--- config.mk ---
export PLATFORM = asap7
export DESIGN_NAME = keypad_scanner
export DESIGN_NICKNAME = d
export VERILOG_FILES = /design/src/rtl/calc_pkg.sv /design/src/rtl/keypad_debounce.sv /design/src/rtl/keypad_scanner.sv
export SDC_FILE = /design/constraint.sdc
export NUM_CORES = 1
export LEC_CHECK = 0
export ABC_AREA = 0
export BUFFER_PORTS_ARGS = -buffer_cell BUFx4_ASAP7_75t_R
export CAP_MARGIN = 20
export CORE_MARGIN = 1
export CORE_UTILIZATION = 43
export CORNER = WC
export CTS_BUF_LIST = BUFx4_ASAP7_75t_R
export CTS_CLUSTER_SIZE = 24
export DETAILED_ROUTE_END_ITERATION = 8
export HOLD_SLACK_MARGIN = 12.0
export PLACE_DENSITY_LB_ADDON = 0.05
export SYNTH_ARGS = -nofsm -noshare
export SYNTH_HDL_FRONTEND = slang
export SYNTH_SLANG_ARGS = --single-unit
--- constraint.sdc ---
# times in ps, capacitances in fF
create_clock -name clk -period 601 [get_ports clk]
set_input_delay 30.05 -clock clk [delete_from_list [all_inputs] [get_ports clk]]
set_output_delay 30.05 -clock clk [all_outputs]
set_load 10 [all_outputs]
--- src/rtl/calc_pkg.sv ---
// Shared definitions for the calculator front end: key codes and the
// keypad scanner state encoding.
package calc_pkg;

    localparam int KEY_W = 4;

    localparam logic [KEY_W-1:0] KEY_0   = 4'd0;
    localparam logic [KEY_W-1:0] KEY_1   = 4'd1;
    localparam logic [KEY_W-1:0] KEY_2   = 4'd2;
    localparam logic [KEY_W-1:0] KEY_3   = 4'd3;
    localparam logic [KEY_W-1:0] KEY_4   = 4'd4;
    localparam logic [KEY_W-1:0] KEY_5   = 4'd5;
    localparam logic [KEY_W-1:0] KEY_6   = 4'd6;
    localparam logic [KEY_W-1:0] KEY_7   = 4'd7;
    localparam logic [KEY_W-1:0] KEY_8   = 4'd8;
    localparam logic [KEY_W-1:0] KEY_9   = 4'd9;
    localparam logic [KEY_W-1:0] KEY_ADD = 4'd10;
    localparam logic [KEY_W-1:0] KEY_SUB = 4'd11;
    localparam logic [KEY_W-1:0] KEY_MUL = 4'd12;
    localparam logic [KEY_W-1:0] KEY_DIV = 4'd13;
    localparam logic [KEY_W-1:0] KEY_EQ  = 4'd14;
    localparam logic [KEY_W-1:0] KEY_CLR = 4'd15;

    typedef enum logic [1:0] {
        SCAN,
        PRESS_DB,
        HELD,
        RELEASE_DB
    } scan_state_t;

endpackage

--- src/rtl/keypad_debounce.sv ---
// Stable-level counter: reports when level has held the same value for N
// consecutive cycles since the last start.
module keypad_debounce #(
    parameter int N = 8
) (
    input  logic clk,
    input  logic reset,
    input  logic start,
    input  logic level,
    output logic stable_hi,
    output logic stable_lo
);

    localparam int W = $clog2(N) + 1;
    localparam logic [W-1:0] LIMIT = W'(N);

    logic [W-1:0] cnt;
    logic [W-1:0] run_len;
    logic         last;

    // run_len is the length of the current run including this cycle; it
    // saturates at N so the counter can never wrap.
    always_comb begin
        run_len = cnt + W'(1);
        if (cnt != '0 && level != last) begin
            run_len = W'(1);
        end else if (cnt == LIMIT) begin
            run_len = LIMIT;
        end
    end

    assign stable_hi = level && (run_len == LIMIT);
    assign stable_lo = !level && (run_len == LIMIT);

    always_ff @(posedge clk) begin
        if (reset || start) begin
            cnt  <= '0;
            last <= 1'b0;
        end else begin
            cnt  <= run_len;
            last <= level;
        end
    end

endmodule

--- src/rtl/keypad_scanner.sv ---
// Host-side 4x4 keypad scanner: rotates a one-hot column strobe, debounces
// press and release of the first key found and reports its code.
module keypad_scanner #(
    parameter int COLS            = 4,
    parameter int ROWS            = 4,
    parameter int SCAN_DIV        = 4,
    parameter int DEBOUNCE_CYCLES = 8
) (
    input  logic            clk,
    input  logic            reset,
    output logic [COLS-1:0] col,
    input  logic [ROWS-1:0] row,
    output logic [3:0]      key_code,
    output logic            key_valid,
    output logic            key_down
);

    import calc_pkg::*;

    localparam int RW = (ROWS > 1) ? $clog2(ROWS) : 1;
    localparam int CW = (COLS > 1) ? $clog2(COLS) : 1;
    localparam int SW = $clog2(SCAN_DIV) + 1;

    scan_state_t      state, state_d;
    logic [SW-1:0]    scan_cnt, scan_cnt_d;
    logic [COLS-1:0]  col_d, col_rot;
    logic [RW-1:0]    cand_row, cand_row_d;
    logic [KEY_W-1:0] cand_code, cand_code_d;
    logic [KEY_W-1:0] key_code_d;
    logic             key_valid_d, key_down_d;
    logic             dwell_done, row_hit, cand_level;
    logic             db_start, stable_hi, stable_lo;

    // Highest set row index wins, i.e. the lowest code in the column.
    function automatic logic [RW-1:0] top_row(input logic [ROWS-1:0] r);
        top_row = '0;
        for (int i = 0; i < ROWS; i++) begin
            if (r[i]) top_row = RW'(i);
        end
    endfunction

    function automatic logic [CW-1:0] col_index(input logic [COLS-1:0] c);
        col_index = '0;
        for (int i = 0; i < COLS; i++) begin
            if (c[i]) col_index = CW'(i);
        end
    endfunction

    function automatic logic [KEY_W-1:0] encode(input logic [RW-1:0] r,
                                                input logic [CW-1:0] c);
        encode = KEY_W'((ROWS - 1 - int'(r)) * COLS + int'(c));
    endfunction

    assign col_rot    = {col[COLS-2:0], col[COLS-1]};
    assign dwell_done = (scan_cnt == SW'(SCAN_DIV - 1));
    assign row_hit    = |row;
    assign cand_level = row[cand_row];

    keypad_debounce #(
        .N(DEBOUNCE_CYCLES)
    ) u_debounce (
        .clk       (clk),
        .reset     (reset),
        .start     (db_start),
        .level     (cand_level),
        .stable_hi (stable_hi),
        .stable_lo (stable_lo)
    );

    always_ff @(posedge clk) begin
        if (reset) begin
            state     <= SCAN;
            col       <= COLS'(1);
            scan_cnt  <= '0;
            cand_row  <= '0;
            cand_code <= '0;
            key_code  <= '0;
            key_valid <= 1'b0;
            key_down  <= 1'b0;
        end else begin
            state     <= state_d;
            col       <= col_d;
            scan_cnt  <= scan_cnt_d;
            cand_row  <= cand_row_d;
            cand_code <= cand_code_d;
            key_code  <= key_code_d;
            key_valid <= key_valid_d;
            key_down  <= key_down_d;
        end
    end

    always_comb begin
        state_d = state;
        case (state)
            SCAN: begin
                if (dwell_done && row_hit) state_d = PRESS_DB;
            end
            PRESS_DB: begin
                if (!cand_level)    state_d = SCAN;
                else if (stable_hi) state_d = HELD;
            end
            HELD: begin
                if (!cand_level) state_d = RELEASE_DB;
            end
            RELEASE_DB: begin
                if (cand_level)     state_d = HELD;
                else if (stable_lo) state_d = SCAN;
            end
            default: state_d = SCAN;
        endcase
    end

    // The column only moves while scanning, or when a press is abandoned
    // or a release completes; otherwise it stays on the candidate key.
    always_comb begin
        col_d       = col;
        scan_cnt_d  = scan_cnt;
        cand_row_d  = cand_row;
        cand_code_d = cand_code;
        key_code_d  = key_code;
        key_valid_d = 1'b0;
        key_down_d  = key_down;
        db_start    = 1'b0;
        case (state)
            SCAN: begin
                if (!dwell_done) begin
                    scan_cnt_d = scan_cnt + SW'(1);
                end else begin
                    scan_cnt_d = '0;
                    if (row_hit) begin
                        cand_row_d  = top_row(row);
                        cand_code_d = encode(top_row(row), col_index(col));
                        db_start    = 1'b1;
                    end else begin
                        col_d = col_rot;
                    end
                end
            end
            PRESS_DB: begin
                if (!cand_level) begin
                    col_d = col_rot;
                end else if (stable_hi) begin
                    key_valid_d = 1'b1;
                    key_code_d  = cand_code;
                    key_down_d  = 1'b1;
                end
            end
            HELD: begin
                if (!cand_level) db_start = 1'b1;
            end
            RELEASE_DB: begin
                if (!cand_level && stable_lo) begin
                    key_down_d = 1'b0;
                    col_d      = col_rot;
                end
            end
            default: col_d = COLS'(1);
        endcase
    end

endmodule

==> metrics, run 1 <==
Final Instance Area between 20 and 25 um^2; clock period minus worst slack about 470 ps; area post-placement about 20 um^2; Clock Pin Slew Worst Setup and Hold Paths between 40 and 50 ps; data arrival time of the worst path approximately 530 ps; GRT Total Usage 0.0530; post-detail-place hpwl approximately 230 um; Reg2Reg Capture Point key_code[1]$_SDFFE_PP0P_; area of the core region roughly 43 um^2; Critical Path Fanout Max 9; router iterations before antenna repair 3; maximum vdd drop 1.06 mV; Final setup viols 0; total via count after detailed routing around 1,200; launching element type of the critical path register; Die W 8.68 um; sequential cell area fraction in the yosys report 0.395; root buf cell BUFx4; violation count after the first detailed-route iteration 21; top library cells by usage in the layout, fill and taps aside INVx1 (27), DFFHQNx1 (26), BUFx4 (18), NAND2x1 (14), OA211x2 (12); leakage component of the power about 270 nW; IO Port Bufs 15; # diodes 0; average cell area after synthesis ~0.13 um^2; arithmetic-cell share of the synthesized area counting full adders, half adders and majority gates 0; Area growth, synth to finish 9.28%; Post-CTS Repair Setup Buffers 0; clock tree from TritonCTS built; RSZ-0062 raised after global routing no; Antenna Violating Nets Remaining 0; wire length of the first global-routing pass ~520 um; depth of the most critical reg-to-reg path 6; measured slew at the worst slew-check pin 155 ps; I/O pin cnt 16; Max Root-Sink Buffers 2; die boundary height 8.68 um; via count of the first global-routing pass 1,126; maximum number of pins on one net before global-route repair 16; number of standard cells in the final layout excluding fillers roughly 210; vias per cell ~5.7; Fill cells 243; number of cells after detailed placement 200; Critical R2R Launch cand_row[0]$_SDFFE_PP0P_; number of hold-slack violations in the final timing report 0; count of unresolved DRC violations after routing 0; htree depth 1; Util after Layout 0.487; flip-flop and latch count after synthesis 26; critical path class reg -> reg; floorplan row count 24; share of the cycle needed by the critical path after routing 0.776; share of the synthesized netlist area taken by xor and xnor gates 0.0335; top cells by area in the synthesized netlist DFFHQNx1 (40%), OA211x2 (7.3%), NAND2x1 (6.4%); initial standard-cell utilization of the core 0.445; worst relative slew slack 0.517; required time at the worst-slack endpoint between 600 and 700 ps; clock buffers created by TritonCTS 3; maximum clock skew at final layout roughly 4.7 ps; count of different cell masters after synthesis 24; insertion delay to the later sink of the worst-skew pair just under 80 ps; final slew viol count 0; total number of clock tree sinks 26; type of the most critical hold path in -> reg; aggregate global routing overflow 0; area of the multi-input gates 8.81 um^2; Yosys warning total 1; Max Clock Freq 2.14 GHz; capture point of the critical path key_code[1]$_SDFFE_PP0P_; final-layout setup total negative slack 0 ps; Routed WL 308 um; area used by sequential logic in the layout 7.58 um^2; routed wire length per instance 1.50 um; leading area contributor after synthesis DFFHQNx1; CP Launch Point cand_row[0]$_SDFFE_PP0P_; Synth Instances 153; ratio of total power to cell area between 3000 and 4000 nW/um^2; nets@finish roughly 160; layout cell share with drive strength beyond 1 0.338; net count after synthesis around 160; Die Footprint around 75 um^2; RePlAce Congestion between 0.5 and 0.6; most common library cell in the layout ignoring fill and taps INVx1; Worst setup EP type register; max-capacitance violation count 0; Simple-Gate Fraction of Synth Area 0.213; area fraction in compound gates after synthesis 0.213; R2R setup slack roughly 130 ps; share of the synthesized area in the top cell type 0.395; dominant combinational cell family by area after synthesis compound AO/OA/AOI/OAI gates; post-synthesis instance area between 15 and 20 um^2; outcome completed; Final Total Pwr 0.0000821 W
==> area by class of cell <==
type                       count  share of cell area
clock buffer                   3              0.0146
inverter                      27              0.0564
timing repair buffer          16              0.0765
sequential                    26               0.362
multi-input combinational     84               0.420
clock inverter                 1             0.00348
tap                           48              0.0668
==> logic make-up after synthesis <==
logic type	after synthesis
simple gates	45
compound gates	35
flops	26
buf+inv	43
xor+xnor	4
==> report_power, final <==
group / switching (W) / total (W) / internal (W) / leakage (nW)
combinational: 0.00000802 / 0.0000157 / 0.00000750 / 198
sequential: 0.00000263 / 0.0000463 / 0.0000436 / 68.5
clock: 0.0000124 / 0.0000201 / 0.00000767 / 6.01
==> how the worst min path moves through the flow <==
stage | start | to | slack (ps) | cells past startpoint
global route | reset | state[0]$_SDFFE_PP0P_ | 12 | 3
detailed placement | reset | key_down$_SDFFE_PP0P_ | 83 | 2
CTS | reset | state[0]$_SDFFE_PP0P_ | 13 | 3
global placement | reset | key_down$_SDFFE_PP0P_ | 81 | 2
finish | reset | key_down$_SDFFE_PP0P_ | 13 | 3
floorplan | reset | scan_cnt[2]$_SDFFE_PP0P_ | 41 | 2
==> routing by layer <==
| metal | part of all wire | routed length, um | track usage |
|---|---|---|---|
| M7 | 0 | 0 | 0 |
| M6 | 0 | 0 | 0 |
| M5 | 0.026 | 8 | 0.0147 |
| M4 | 0.062 | 19 | 0.0238 |
| M3 | 0.46 | 142 | 0.0976 |
| M2 | 0.45 | 138 | 0.123 |
==> registers in the layout (all words and copies together), names as in the netlist <==
signal,cells
cand_code,4
cand_row,2
col,4
key_code,4
key_down,1
key_valid,1
scan_cnt,3
state,2
u_debounce.cnt,4
u_debounce.last,1
==> metrics by stage <==
step / hold WS (ps) / setup slack [ps]
final: 12.8 / 134
after global routing: 12.4 / 124
after CTS: 12.7 / 135
after detailed placement: 82.9 / 137
after global placement: 80.5 / 146
after floorplan: 40.8 / 150
==> critical path: stages, from the launching register on <==
cell and delay [ps]:
DFFHQNx1 108, NAND2x1 21, OA211x2 53, AO21x1 66, OR5x1 126, NAND2x1 30
OA211x2 43
==> synth_stat cells (all sizes together) <==
master	number
NOR2	6
AND4	3
INV	27
OR4	2
AOI211	2
OR5	2
OR2	3
OA21	8
XOR2	1
OR3	4
AO21	5
DFFHQN	26
AO221	1
XNOR2	3
OA211	12
AND2	4
OA221	1
AOI21	4
OAI21	2
NAND2	14
AND3	7
BUF	16
==> timing repair <==
action                    CTS  global route
hold buffers                1             0
resized for setup           0             0
hold endpoints to repair   10             0
No activity file was read; power rests on OpenSTA's default activity.
==> run 2, diff against run 1 <==
==> constraint.sdc (replaced) <==
# times in ps, capacitances in fF
create_clock -name clk -period 443 [get_ports clk]
set_input_delay 22.15 -clock clk [delete_from_list [all_inputs] [get_ports clk]]
set_output_delay 22.15 -clock clk [all_outputs]
set_load 10 [all_outputs]
==> run 2 against run 1 <==
Effect of this change:
- cell count is 5.9% higher
- fmax is 8.8% higher
- critical path depth is 1 higher
- clock skew is 0.16 ps lower
- die area stayed put
- highest routed layer unchanged
- critical path type unchanged
- total power is 38% higher
- via count is 8.9% higher
- hold slack better by 6.4 ps
- sequential share of layout area is 1.5 points lower
- final area is 4.3% higher
- global-route usage is 0.29 points higher
==> metrics, run 2 (synthesis gave the netlist of run 1 again) <==
maximum vdd drop 1.16 mV (was 1.06 mV); clock tree from TritonCTS built (unchanged); area of the core region 43.0 um^2 (unchanged); data arrival time of the worst path 489 ps (was 526 ps); # diodes 0 (unchanged); router iterations before antenna repair 2 (was 3); total via count after detailed routing 1,272 (was 1,168); placement-stage worst setup slack 8.49 ps (was 137 ps); leakage component of the power 289 nW (was 273 nW); type of the most critical hold path in -> reg (unchanged); required time at the worst-slack endpoint 504 ps (was 661 ps); maximum number of pins on one net before global-route repair 15 (was 16); CP Launch Point cand_row[0]$_SDFFE_PP0P_ (unchanged); Die W 8.68 um (unchanged); launching element type of the critical path register (unchanged); Max Clock Freq 2.33 GHz (was 2.14 GHz); clock period minus worst slack 429 ps (was 467 ps); htree depth 1 (unchanged); ratio of total power to cell area 5190 nW/um^2 (was 3920 nW/um^2); share of the cycle needed by the critical path after routing 0.968 (was 0.776); Fill cells 245 (was 243); top library cells by usage in the layout, fill and taps aside INVx1 (27), DFFHQNx1 (26), BUFx4 (18), NAND2x1 (14), OA211x2 (12) (unchanged); number of hold-slack violations in the final timing report 0 (unchanged); die boundary height 8.68 um (unchanged); post-detail-place hpwl 230 um (was 228 um); root buf cell BUFx4 (unchanged); worst relative slew slack 0.649 (was 0.517); IO Port Bufs 15 (unchanged); number of standard cells in the final layout excluding fillers 217 (was 205); final-layout setup total negative slack 0 ps (unchanged); nets@finish 176 (was 164); outcome completed (unchanged); wire length of the first global-routing pass 539 um (was 516 um); Critical Path Fanout Max 8 (was 9); measured slew at the worst slew-check pin 112 ps (was 155 ps); max-capacitance violation count 0 (unchanged); I/O pin cnt 16 (unchanged); Final setup viols 0 (unchanged); HP Start reset (unchanged); count of unresolved DRC violations after routing 0 (unchanged); depth of the most critical reg-to-reg path 7 (was 6); Routed WL 313 um (was 308 um); aggregate global routing overflow 0 (unchanged); count of cells along the worst hold path 4 (was 3); maximum clock skew at final layout 4.55 ps (was 4.70 ps); RePlAce Congestion 0.503 (was 0.510); Die Footprint 75.3 um^2 (unchanged); Worst setup EP type register (unchanged); most common library cell in the layout ignoring fill and taps INVx1 (unchanged); floorplan row count 24 (unchanged); insertion delay to the later sink of the worst-skew pair 79 ps (about the same); Clock Pin Slew Worst Setup and Hold Paths 43 ps (was 41 ps); via count of the first global-routing pass 1,214 (was 1,126); layout cell share with drive strength beyond 1 0.391 (was 0.338); Final Instance Area 21.9 um^2 (was 21.0 um^2); Setup WS post-layout 14.1 ps (was 134 ps); critical path class reg -> reg (unchanged); initial standard-cell utilization of the core 0.445 (unchanged); clock buffers created by TritonCTS 3 (unchanged); total number of clock tree sinks 26 (unchanged); Antenna Violating Nets Remaining 0 (unchanged); Max Root-Sink Buffers 2 (unchanged); vias per cell 5.86 (was 5.70); Final Total Pwr 0.000113 W (was 0.0000821 W); GRT Total Usage 0.0559 (was 0.0530); number of cells after detailed placement 206 (was 200); final slew viol count 0 (unchanged); routed wire length per instance 1.44 um (was 1.50 um); Area growth, synth to finish 14.0% (was 9.28%); violation count after the first detailed-route iteration 37 (was 21); area post-placement 21.0 um^2 (was 20.5 um^2); Critical R2R Launch cand_row[0]$_SDFFE_PP0P_ (unchanged)
## run 2: cell types whose count changed in the layout (fill, tap and decap cells not counted)
cell,previous run,this run
OR5x1,2,1
BUFx3,0,2
BUFx2,1,11
INVx2,0,1
INVx3,1,0
OR5x2,0,1
## run 2: final cells by class
cell class / instances / area, um^2 / share of cell area
tap: 48 / 1.40 / 0.0640
inverter: 27 / 1.18 / 0.0540
multi-input combinational: 84 / 8.82 / 0.404
clock inverter: 1 / 0.0583 / 0.00267
clock buffer: 3 / 0.306 / 0.0140
sequential: 26 / 7.58 / 0.347
timing repair buffer: 28 / 2.51 / 0.115
## run 2: report_power, final
group | internal, W | switching [W] | leakage [nW]
clock | 0.0000101 | 0.0000173 | 5.66
sequential | 0.0000592 | 0.00000292 | 68.5
combinational | 0.0000117 | 0.0000119 | 215
total | 0.0000810 | 0.0000322 | 289
## run 2: repair_timing
action	in CTS	in global routing
hold buffers	5	0
endpoints found under the setup margin	0	6
setup buffers	0	2
hold endpoints to repair	11	0
gates resized for setup	0	2
## run 2: worst max-delay path, stage by stage, from the launching register on
cell,delay (ps)
DFFHQNx1,111
NAND2x1,21
OA211x2,53
AO21x1,42
BUFx3,42
OA221x2,77
NAND2x1,23
OA211x2,41
## run 2: worst paths after layout
path	to	slack, ps
setup / recovery	col[1]$_SDFFE_PP0P_	14
setup reg to reg	col[1]$_SDFFE_PP0P_	14
hold / removal	key_valid$_SDFF_PP0_	19
hold reg to reg	cand_code[1]$_SDFFE_PP0P_	86
## run 2: routing by layer
layer / global-route usage / up-vias / part of all wire / routed length (um)
M2: 0.128 / 691 / 0.44 / 139
M4: 0.0157 / 10 / 0.048 / 15
M7: 0 / - / 0 / 0
M6: 0 / 0 / 0 / 0
M3: 0.108 / 44 / 0.48 / 149
M5: 0.0209 / 0 / 0.029 / 9
M1: - / 527 / - / -
## run 2: metrics by stage
| stage | util | hold WS, ps |
|---|---|---|
| floorplan | - | 32.9 |
| global placement | 0.487 | 72.2 |
| detailed placement | 0.487 | 73.0 |
| CTS | 0.504 | 20.5 |
| global route | 0.508 | 20.6 |
| finish | 0.508 | 19.2 |
==> run 3, diff against run 2 <==
==> constraint.sdc (replaced) <==
# times in ps, capacitances in fF
create_clock -name clk -period 443 [get_ports clk]
set_input_delay 44.3 -clock clk [delete_from_list [all_inputs] [get_ports clk]]
set_output_delay 44.3 -clock clk [all_outputs]
set_load 10 [all_outputs]
==> run 3 against run 2 <==
Effect of this change:
- largest power group unchanged
- largest cell class unchanged
- via count down 4.0%
- sequential power about the same
- clock-buffer cell count is the same
==> metrics, run 3 (synthesis gave the netlist of run 1 again) <==
floorplan row count 24 (unchanged); area post-placement 20.9 um^2 (was 21.0 um^2); top library cells by usage in the layout, fill and taps aside INVx1 (27), DFFHQNx1 (26), BUFx4 (18), NAND2x1 (14), OA211x2 (12) (unchanged); Max Clock Freq 2.35 GHz (was 2.33 GHz); nets@finish 170 (was 176); Routed WL 328 um (was 313 um); Final setup viols 0 (unchanged); maximum number of pins on one net before global-route repair 15 (unchanged); RSZ-0062 raised after global routing no; router iterations before antenna repair 2 (unchanged); outcome completed (unchanged); wire length of the first global-routing pass 534 um (was 539 um); total via count after detailed routing 1,221 (was 1,272); ratio of total power to cell area 5250 nW/um^2 (was 5190 nW/um^2); final-layout setup total negative slack 0 ps (unchanged); critical path buffer and inverter count 1 (unchanged); count of cells along the worst hold path 3 (was 4); cell type of the slowest stage on the worst timing path DFFHQNx1 (unchanged); clock tree from TritonCTS built (unchanged); count of unresolved DRC violations after routing 0 (unchanged); Fill cells 256 (was 245); Clock Pin Slew Worst Setup and Hold Paths 42 ps (was 43 ps); IO Port Bufs 15 (unchanged); maximum vdd drop 1.08 mV (was 1.16 mV); routed wire length per instance 1.55 um (was 1.44 um); maximum clock skew at final layout 4.30 ps (was 4.55 ps); # diodes 0 (unchanged); Max Root-Sink Buffers 2 (unchanged); number of cells after detailed placement 205 (was 206); critical path cell sequence NAND2x1 -> OA211x2 -> AO21x1 -> BUFx3 -> OA221x2 -> NAND2x1 -> OA211x2 (unchanged); area of the core region 43.0 um^2 (unchanged); die boundary height 8.68 um (unchanged); capture point of the critical path col[1]$_SDFFE_PP0P_ (unchanged); Critical Path Fanout Max 8 (unchanged); data arrival time of the worst path 486 ps (was 489 ps); total number of clock tree sinks 26 (unchanged); Final Instance Area 21.4 um^2 (was 21.9 um^2); leakage component of the power 282 nW (was 289 nW); final slew viol count 0 (unchanged); clock buffers created by TritonCTS 3 (unchanged); post-detail-place hpwl 243 um (was 230 um); htree depth 1 (unchanged); depth of the most critical reg-to-reg path 7 (unchanged); RePlAce Congestion 0.496 (was 0.503); worst relative slew slack 0.517 (was 0.649); number of standard cells in the final layout excluding fillers 211 (was 217); root buf cell BUFx4 (unchanged); Util after Layout 0.497 (was 0.508); Worst setup EP type register (unchanged); insertion delay to the later sink of the worst-skew pair 78 ps (was 79 ps); clock period minus worst slack 426 ps (was 429 ps); I/O pin cnt 16 (unchanged); GRT Total Usage 0.0554 (was 0.0559); number of hold-slack violations in the final timing report 0 (unchanged); kind of cell with the highest combined delay on the critical path compound AO/OA/AOI/OAI gates (unchanged); max-capacitance violation count 0 (unchanged); Area growth, synth to finish 11.6% (was 14.0%); type of the most critical hold path in -> reg (unchanged); layout cell share with drive strength beyond 1 0.368 (was 0.391); violation count after the first detailed-route iteration 15 (was 37); worst hold margin 26.8 ps (was 19.2 ps); Reg2Reg Capture Point col[1]$_SDFFE_PP0P_ (unchanged); initial standard-cell utilization of the core 0.445 (unchanged); Critical Path Stages 7 (unchanged); Die W 8.68 um (unchanged); launching element type of the critical path register (unchanged); critical path class reg -> reg (unchanged); R2R setup slack 17 ps (was 14 ps); Antenna Violating Nets Remaining 0 (unchanged); share of the cycle needed by the critical path after routing 0.962 (was 0.968); Die Footprint 75.3 um^2 (unchanged); most common library cell in the layout ignoring fill and taps INVx1 (unchanged); CP Launch Point cand_row[0]$_SDFFE_PP0P_ (unchanged); required time at the worst-slack endpoint 503 ps (was 504 ps); via count of the first global-routing pass 1,174 (was 1,214); vias per cell 5.79 (was 5.86); measured slew at the worst slew-check pin 155 ps (was 112 ps); aggregate global routing overflow 0 (unchanged); maximum single-stage delay on the critical path 108 ps (was 111 ps); Critical R2R Launch cand_row[0]$_SDFFE_PP0P_ (unchanged)
-- run 3: changes by cell type in the layout (fill, tap and decap cells not counted), sizes merged --
cell,previous run,this run
BUF,31,25
-- run 3: metal layers --
metal,routed length (um),track usage,vias up
M5,8,0.0187,0
M2,144,0.125,656
M3,156,0.110,39
M4,19,0.0151,11
M1,-,-,515
M6,0,0,0
M7,0,0,-
-- run 3: worst min-delay path by stage --
| stage | endpoint | slack (ps) | startpoint |
|---|---|---|---|
| global placement | cand_code[1]$_SDFFE_PP0P_ | 87 | cand_code[1]$_SDFFE_PP0P_ |
| finish | state[0]$_SDFFE_PP0P_ | 27 | reset |
| floorplan | scan_cnt[2]$_SDFFE_PP0P_ | 55 | reset |
| detailed placement | cand_code[1]$_SDFFE_PP0P_ | 86 | cand_code[1]$_SDFFE_PP0P_ |
| CTS | state[0]$_SDFFE_PP0P_ | 28 | reset |
| global route | state[0]$_SDFFE_PP0P_ | 29 | reset |
-- run 3: cell type report --
cell class,count,area (um^2),share of cell area
clock inverter,1,0.0583,0.00272
clock buffer,3,0.306,0.0143
timing repair buffer,22,2.06,0.0960
inverter,27,1.18,0.0552
multi-input combinational,84,8.82,0.412
tap,48,1.40,0.0654
sequential,26,7.58,0.354
-- run 3: per-stage QoR --
step	total power, W	worst slack (ps)
2_1_floorplan	0.0000838	-8.30
3_3_place_gp	0.0000872	9.20
3_5_place_dp	0.0000877	7.15
4_1_cts	0.000113	3.30
5_1_grt	0.000116	2.83
6_report	0.000112	17.0
-- run 3: what timing repair did --
action,4_1_cts,5_1_grt
gates resized for setup,0,2
setup endpoints to repair,0,9
hold buffers,1,0
endpoints found under the hold margin,7,0
setup buffers,0,1
-- run 3: where the power goes --
group	switching (W)	internal, W
Sequential	0.00000315	0.0000592
Clock	0.0000167	0.0000101
Combinational	0.0000119	0.0000111
-- run 3: worst register-to-register path, stage by stage, from the launching register on --
cell,delay [ps]
DFFHQNx1,108
NAND2x1,22
OA211x2,54
AO21x1,41
BUFx3,42
OA221x2,77
NAND2x1,24
OA211x2,41
